==> src/rtl/debug_pkg.sv <==
// debug_pkg: types shared by the debug-probe blocks.
//   DBG_WORD_W : width of one probe slot in the debug-port snapshot
//   dbg_word_t : one probe slot
package debug_pkg;

  localparam int DBG_WORD_W = 32;

  typedef logic [DBG_WORD_W-1:0] dbg_word_t;

endpackage : debug_pkg

==> src/rtl/align_to_32.sv <==
// align_to_32: widens a WIDTH-bit debug/control field to a 32-bit probe slot.
//
// Parameters:
//   WIDTH    : bit width of `in`, legal range 1..32
//   SIGN_EXT : 0 = zero-extend, 1 = replicate in[WIDTH-1] into the upper bits
//
// Ports:
//   clk       in   system clock, rising edge
//   reset     in   asynchronous active-high reset
//   in        in   [WIDTH-1:0] narrow field
//   in_valid  in   qualifies `in` for the snapshot register
//   out       out  [31:0] combinational aligned word (primary output)
//   out_q     out  [31:0] aligned word captured on an in_valid edge
//   out_valid out  out_q holds a captured value (cleared only by reset)
//   changed   out  one-cycle pulse: the latest capture differs from the
//                  previously held out_q
module align_to_32
  import debug_pkg::*;
#(
  parameter int WIDTH    = 1,
  parameter int SIGN_EXT = 0
) (
  input  logic             clk,
  input  logic             reset,
  input  logic [WIDTH-1:0] in,
  input  logic             in_valid,
  output dbg_word_t        out,
  output dbg_word_t        out_q,
  output logic             out_valid,
  output logic             changed
);

  // Extension path. Exactly one branch is elaborated, so the zero-count
  // replication that WIDTH==32 would imply is never built.
  generate
    if ((WIDTH < 1) || (WIDTH > DBG_WORD_W)) begin : g_bad_width
      $error("align_to_32: WIDTH=%0d is outside the legal range 1..32", WIDTH);
    end else if (WIDTH == DBG_WORD_W) begin : g_full
      assign out = in;
    end else if (SIGN_EXT != 0) begin : g_sign_ext
      assign out = {{(DBG_WORD_W-WIDTH){in[WIDTH-1]}}, in};
    end else begin : g_zero_ext
      assign out = {{(DBG_WORD_W-WIDTH){1'b0}}, in};
    end
  endgenerate

  // Snapshot register with valid flag and change-detect pulse. The compare
  // uses the full extended word, so sign-equivalent inputs count as equal.
  always_ff @(posedge clk or posedge reset) begin
    if (reset) begin
      out_q     <= {DBG_WORD_W{1'b0}};
      out_valid <= 1'b0;
      changed   <= 1'b0;
    end else if (in_valid) begin
      out_q     <= out;
      out_valid <= 1'b1;
      // First capture after reset has nothing to compare against.
      changed   <= out_valid && (out != out_q);
    end else begin
      out_q     <= out_q;
      out_valid <= out_valid;
      changed   <= 1'b0;
    end
  end

endmodule : align_to_32

==> config.mk <==
export PLATFORM = asap7
export DESIGN_NAME = align_to_32
export DESIGN_NICKNAME = d
export VERILOG_FILES = /design/src/rtl/debug_pkg.sv /design/src/rtl/align_to_32.sv
export SDC_FILE = /design/constraint.sdc
export NUM_CORES = 1
export LEC_CHECK = 0
export BUFFER_PORTS_ARGS = -buffer_cell BUFx2_ASAP7_75t_R
export CAP_MARGIN = 40
export CORE_UTILIZATION = 35
export CORNER = BC
export DETAILED_ROUTE_END_ITERATION = 12
export GPL_ROUTABILITY_DRIVEN = 0
export PLACE_DENSITY_LB_ADDON = 0.3
export SYNTH_ARGS = -nofsm -noshare
export SYNTH_HDL_FRONTEND = slang
export SYNTH_SLANG_ARGS = --single-unit
==> constraint.sdc <==
# times in ps, capacitances in fF
create_clock -name clk -period 170 [get_ports clk]
set_input_delay 8.5 -clock clk [delete_from_list [all_inputs] [get_ports clk]]
set_output_delay 8.5 -clock clk [all_outputs]
set_load 5 [all_outputs]
==> metrics.cfg, run 1 <==
[grt]
track_usage_pct = 3.72
grt_pass1_vias = 434
gr-total-overflow = 0
grt_max_degree = 4
grt_pass1_wl_um = 175

[yosys]
synth_top_area_cell = BUFx2
synth.most_common_cell = BUFx2
synthTopCellsByArea = BUFx2, DFFASRHQNx1, INVx1
yosysSeqAreaShare_pct = 17.2
yosys_warnings = 1
syn_inst = 78
synth_ff_type = DFFASRHQNx1
synthTopCellsByCount = BUFx2, INVx1, DFFASRHQNx1
synth_top_area_share_pct = 69.5
syn_area_per_cell_um2 = 0.0847
synth-seq-cells = 3
syn_area_um2 = 6.61
synthArstFlopShare_pct = 100
yosys.cell_types.count = 10

[cts]
numCtsBuffers = 3
cts_resized = 0
hold_buffers = 3
clockBufferDepth = 2
worstSkewPairLatency_ps = 25
cts_root_buf = BUFx2
cts_setup_buffers = 0
cts.clk_slew.worst_paths_ps = 7
ctsHtreeMaxLevel = 1
cts_tree = done
clock-sinks = 3

[timing]
tightest_slew_ps = 33.5
rsz0062_at_grt = false
relSlewSlack_pct = 89.5
finalHoldViolations = 0
fin_crit_ps = 115
fin_worst_skew_ps = 0.500
fmax_mhz = 8730
fin_setup_tns_ps = 0
slew_violations = 0
fin_ws_ps = 55.4
fin_crit_sh_pct = 67.4
setup_viol = 0

[power_and_ir_drop]
leakage_nw = 1.76
ir_drop_v = 0.00300
power-per-cell-area_nw_per_um2 = 21200

[drt]
drt_iter0_markers = 1
final_antenna_net_count = 0
m2Wirelength_um = 27
num_vias = 376
avgViaCountPerCell = 3.08
wl_m4_um = 29
avgRoutedWirePerCell_um = 0.967
drc = 0
drt_pass1_iterations = 2
dr_wl_m3_um = 43
wl_um = 118

[setup_path]
critPathBufInv = 2
crit_family = flip-flops
critical_path_class = reg -> out
path_cells = INVx1 > BUFx2
critical_path.slowest_cell = DFFASRHQNx1
startpoint_type = flip-flop
critPathArrivalTime_ps = 106
cpPeakStageDelay_ps = 50
required_ps = 162
cp_max_fo = 3
endpoint_kind = output pin

[hold_path]
worstHoldPathType = in -> reg

[floorplanning]
initial_utilization_pct = 38.2
rows = 15
die_h_um = 6.34
pin_count = 70
dieArea_um2 = 40.2
core_um2 = 17.3
dieWidth_um = 6.34

[run]
max-cap-violations = 0

[layout]
layout-drive-gt1-share_pct = 18.5
n_antenna_cell = 0
finish.utilization_pct = 38.6
fin_nets = 97
n_fill_cell = 108
syn2layout_area_growth_pct = 0.879

[outcome]
status = complete, no violations

[placement]
pre_cts_ws_ps = 67.5
port_buffers = 7
post-dp-hpwl_um = 115

==> metrics by stage <==
stage | cells | hold WS [ps] | cell area (um2) | power, W
6_report | 122 | 2.48 | 6.66 | 0.000141
3_5_place_dp | 115 | 14.6 | 6.15 | 0.0000941
2_1_floorplan | 141 | -0.781 | 9.36 | 0.000122
3_3_place_gp | 115 | 13.7 | 6.15 | 0.0000939
5_1_grt | 122 | 2.61 | 6.66 | 0.000147
4_1_cts | 122 | 2.50 | 6.66 | 0.000140
==> kinds of logic (layout without fill, tap and decap cells) <==
| family | Yosys count | in the layout | share of synthesized area [%] |
|---|---|---|---|
| flip-flops | 3 | 3 | 17.2 |
| XOR/XNOR | 1 | 1 | 2.65 |
| AND/OR/NAND/NOR | 3 | 3 | 4.19 |
| other | 2 | 65 | 1.32 |
| AO/OA/AOI/OAI | 1 | 1 | 1.55 |
| buffers and inverters | 68 | 19 | 73.1 |
==> sequential cells by signal, summed over array words and instances, names as in the netlist <==
name	flops
out_q	1
out_valid	1
changed	1
==> routing by layer <==
layer  up-vias  track usage [%]  part of all wire [%]
M7           -                0                     0
M6           0                0                     0
M5           0             3.69                    14
M4          38             4.64                    25
M3          75             5.86                    36
M2         137             4.82                    23
M1         126                -                     -
==> placed cells by master (no fill, tap or decap) <==
cell,instances
TIELOx1,62
BUFx2,14
INVx1,4
DFFASRHQNx1,3
TIEHIx1,3
NAND2x1,2
INVx2,1
OA21x2,1
XNOR2x1,1
AND3x2,1
==> final cells by class <==
cell class	count	area (um2)	share of cell area, %
clock buffers	4	0.292	4.38
flip-flops and latches	3	1.14	17.1
repair buffers	10	0.729	10.9
well taps	30	0.875	13.1
tie cells	65	2.84	42.7
inverters	5	0.233	3.50
multi-input cells	5	0.554	8.32
==> power by group <==
group	internal, W	switching [W]	total (W)
Combinational	0.00000758	0.0000640	0.0000716
Sequential	0.0000237	0.00000138	0.0000251
Clock	0.0000307	0.0000140	0.0000446
==> worst paths after layout <==
| path | from | endpoint | slack, ps | cells past startpoint |
|---|---|---|---|---|
| min in group asynchronous | reset | changed | 7 | 4 |
| worst max-delay path | out_q[0] | out_q[0] | 55 | 2 |
| worst min-delay path | in | out_q[0] | 2 | 2 |
| max in group asynchronous | reset | out_q[0] | 152 | 4 |
| worst max register to register | out_q[0] | changed | 67 | 2 |
| worst min register to register | out_valid | out_valid | 39 | 1 |
Power figures use the tool's default switching activity.
==> run 2, diff against run 1 <==
ABC_AREA = 1   (was unset)
CORE_ASPECT_RATIO = 1.4   (was unset)
CORE_UTILIZATION = 30   (was 35)
clock period = 100 ps   (was 170 ps; I/O delays follow)
==> metrics.cfg, run 2 <==
[layout]
final_common_cell = TIELOx1
postLayoutCellArea_um2 = 7.49  ; +12%
ff_latch_area_um2 = 1.14  ; unchanged
layout_common_cells = TIELOx1, BUFx2, BUFx3
top_regs = changed: 1 flops, out_q: 1 flops, out_valid: 1 flops
fin_nets = 101  ; +4.1%
n_fill_cell = 140  ; +30%
layout-drive-gt1-share_pct = 21.9  ; +3.4 points
finish.utilization_pct = 35.2  ; -3.4 points
finalNonFillerCells = 136  ; +11%
n_antenna_cell = 0  ; unchanged
syn2layout_area_growth_pct = 11.5
multiInputGateArea_um2 = 0.700  ; +26%

[power_and_ir_drop]
power-per-cell-area_nw_per_um2 = 32800  ; +55%
report.power.total_w = 0.000246  ; +74%
ir_drop_v = 0.00484  ; +61%
leakage_nw = 2.41  ; +37%

[placement]
port_buffers = 7  ; unchanged
post-dp-hpwl_um = 112  ; -2.4%
pre_cts_ws_ps = 2.35  ; -65.2 ps
dpl-instance-area_um2 = 6.56  ; +6.6%
place_inst = 125  ; +8.7%

[timing]
fin_crit_sh_pct = 99.4
fmax_mhz = 10100
slew_violations = 0  ; unchanged
setup_viol = 0  ; unchanged
finalHoldViolations = 0  ; unchanged
tightest_slew_ps = 22.6  ; -10.9 ps
rsz0062_at_grt = true
relSlewSlack_pct = 92.9  ; +3.4 points
fin_ws_ps = 0.550  ; -54.9 ps
fin_crit_ps = 99.4
fin_worst_skew_ps = 0.682  ; +0.183 ps

[yosys]
synth_top_area_share_pct = 68.3  ; -1.2 points
yosys_warnings = 1  ; unchanged
synth-seq-cells = 3  ; unchanged
syn_area_um2 = 6.72  ; +1.8%
syn_inst = 78  ; unchanged
synthTopCellsByArea = BUFx2, DFFASRHQNx1, NAND2x1
synth_ff_type = DFFASRHQNx1
yosysSeqAreaShare_pct = 16.9  ; -0.30 points
yosys.cell_types.count = 11  ; +1
synth_top_area_cell = BUFx2
synthTopCellsByCount = BUFx2, DFFASRHQNx1, INVx1
synthArstFlopShare_pct = 100  ; unchanged
synth.most_common_cell = BUFx2
syn_area_per_cell_um2 = 0.0862  ; +1.8%

[cts]
numCtsBuffers = 3  ; unchanged
worstSkewPairLatency_ps = 25  ; about the same
clockBufferDepth = 2  ; unchanged
ctsHtreeMaxLevel = 1  ; unchanged
clock-sinks = 3  ; unchanged
cts.clk_slew.worst_paths_ps = 7  ; about the same
cts_root_buf = BUFx2
cts_tree = done

[drt]
drc = 0  ; unchanged
avgViaCountPerCell = 2.88  ; -6.5%
num_vias = 392  ; +4.3%
avgRoutedWirePerCell_um = 0.890  ; -8.0%
wl_um = 121  ; +2.5%
final_antenna_net_count = 0  ; unchanged
drt_pass1_iterations = 1  ; -1
drt_iter0_markers = 0  ; -1

[floorplanning]
dieArea_um2 = 45.6  ; +13%
dieWidth_um = 6  ; -5.4%
pin_count = 70  ; unchanged
initial_utilization_pct = 31.6  ; -6.7 points
die_h_um = 7.60  ; +20%
rows = 20  ; +5
core_um2 = 21.3  ; +23%

[grt]
grt_pass1_wl_um = 165  ; -5.7%
track_usage_pct = 3.09  ; -0.63 points
grt_pass1_vias = 460  ; +6.0%
gr-total-overflow = 0  ; unchanged
grt_max_degree = 5  ; +1

[setup_path]
required_ps = 112  ; -50 ps
critPathArrivalTime_ps = 111  ; +5 ps
cp_max_fo = 2  ; -1
startpoint_type = flip-flop
critical_path_class = reg -> reg
endpoint_kind = flip-flop

[outcome]
status = complete, no violations

[run]
max-cap-violations = 0  ; unchanged

[hold_path]
worstHoldPathType = in -> reg

## run 2: final timing paths
check / start / to / slack, ps / cells after the start
max reg2reg: out_q[0] / changed / 0.6 / 3
min: in_valid / out_q[0] / 2 / 3
max: out_q[0] / changed / 0.6 / 3
min reg2reg: out_q[0] / changed / 60 / 3
max in group asynchronous: reset / out_valid / 85 / 4
min in group asynchronous: reset / out_q[0] / 4 / 4
## run 2: per-layer routing
layer	vias up	GRT usage (%)	wire length, um
M3	72	3.57	36
M1	135	-	-
M2	147	2.04	15
M7	-	0	0
M6	0	0	0
M5	0	4.84	27
M4	38	6.10	41
## run 2: worst max-delay path, stage by stage, from the launching register on
cell and delay, ps:
DFFASRHQNx1 41, BUFx3 18, XOR2x1 19, NOR2x2 7
## run 2: timing repair
| action | 4_1_cts | 5_1_grt |
|---|---|---|
| endpoints found under the setup margin | 2 | 3 |
| resized for setup | 2 | 2 |
| setup buffers | 3 | 0 |
| hold buffers | 4 | 0 |
| endpoints found under the hold margin | 5 | 0 |
## run 2: final cells by class
class                      instances  area share, %
clock buffer                       4           3.89
inverter                           4           2.72
multi-input combinational          6           9.34
sequential                         3           15.2
tap                               40           15.6
tie                               65           37.9
timing repair buffer              14           15.4
## run 2: report_power, final
part / internal, W / total, W / switching, W
Combinational: 0.0000165 / 0.000130 / 0.000114
Clock: 0.0000521 / 0.0000752 / 0.0000231
Sequential: 0.0000394 / 0.0000405 / 0.00000117
Total: 0.000108 / 0.000246 / 0.000138
## run 2: per-stage QoR
stage               TNS [ps]  hold WS, ps
finish                     0         1.99
global route           -2.62         1.45
CTS                        0         1.32
detailed placement         0         11.2
global placement           0         10.9
floorplan                  0        -4.28
## run 2: kinds of logic after synthesis
group | Yosys count | share of synthesized area (%)
compound gates | 1 | 1.74
xor+xnor | 1 | 2.60
simple gates | 4 | 6.07
buf+inv | 67 | 71.4
other cells | 2 | 1.30
flops | 3 | 16.9
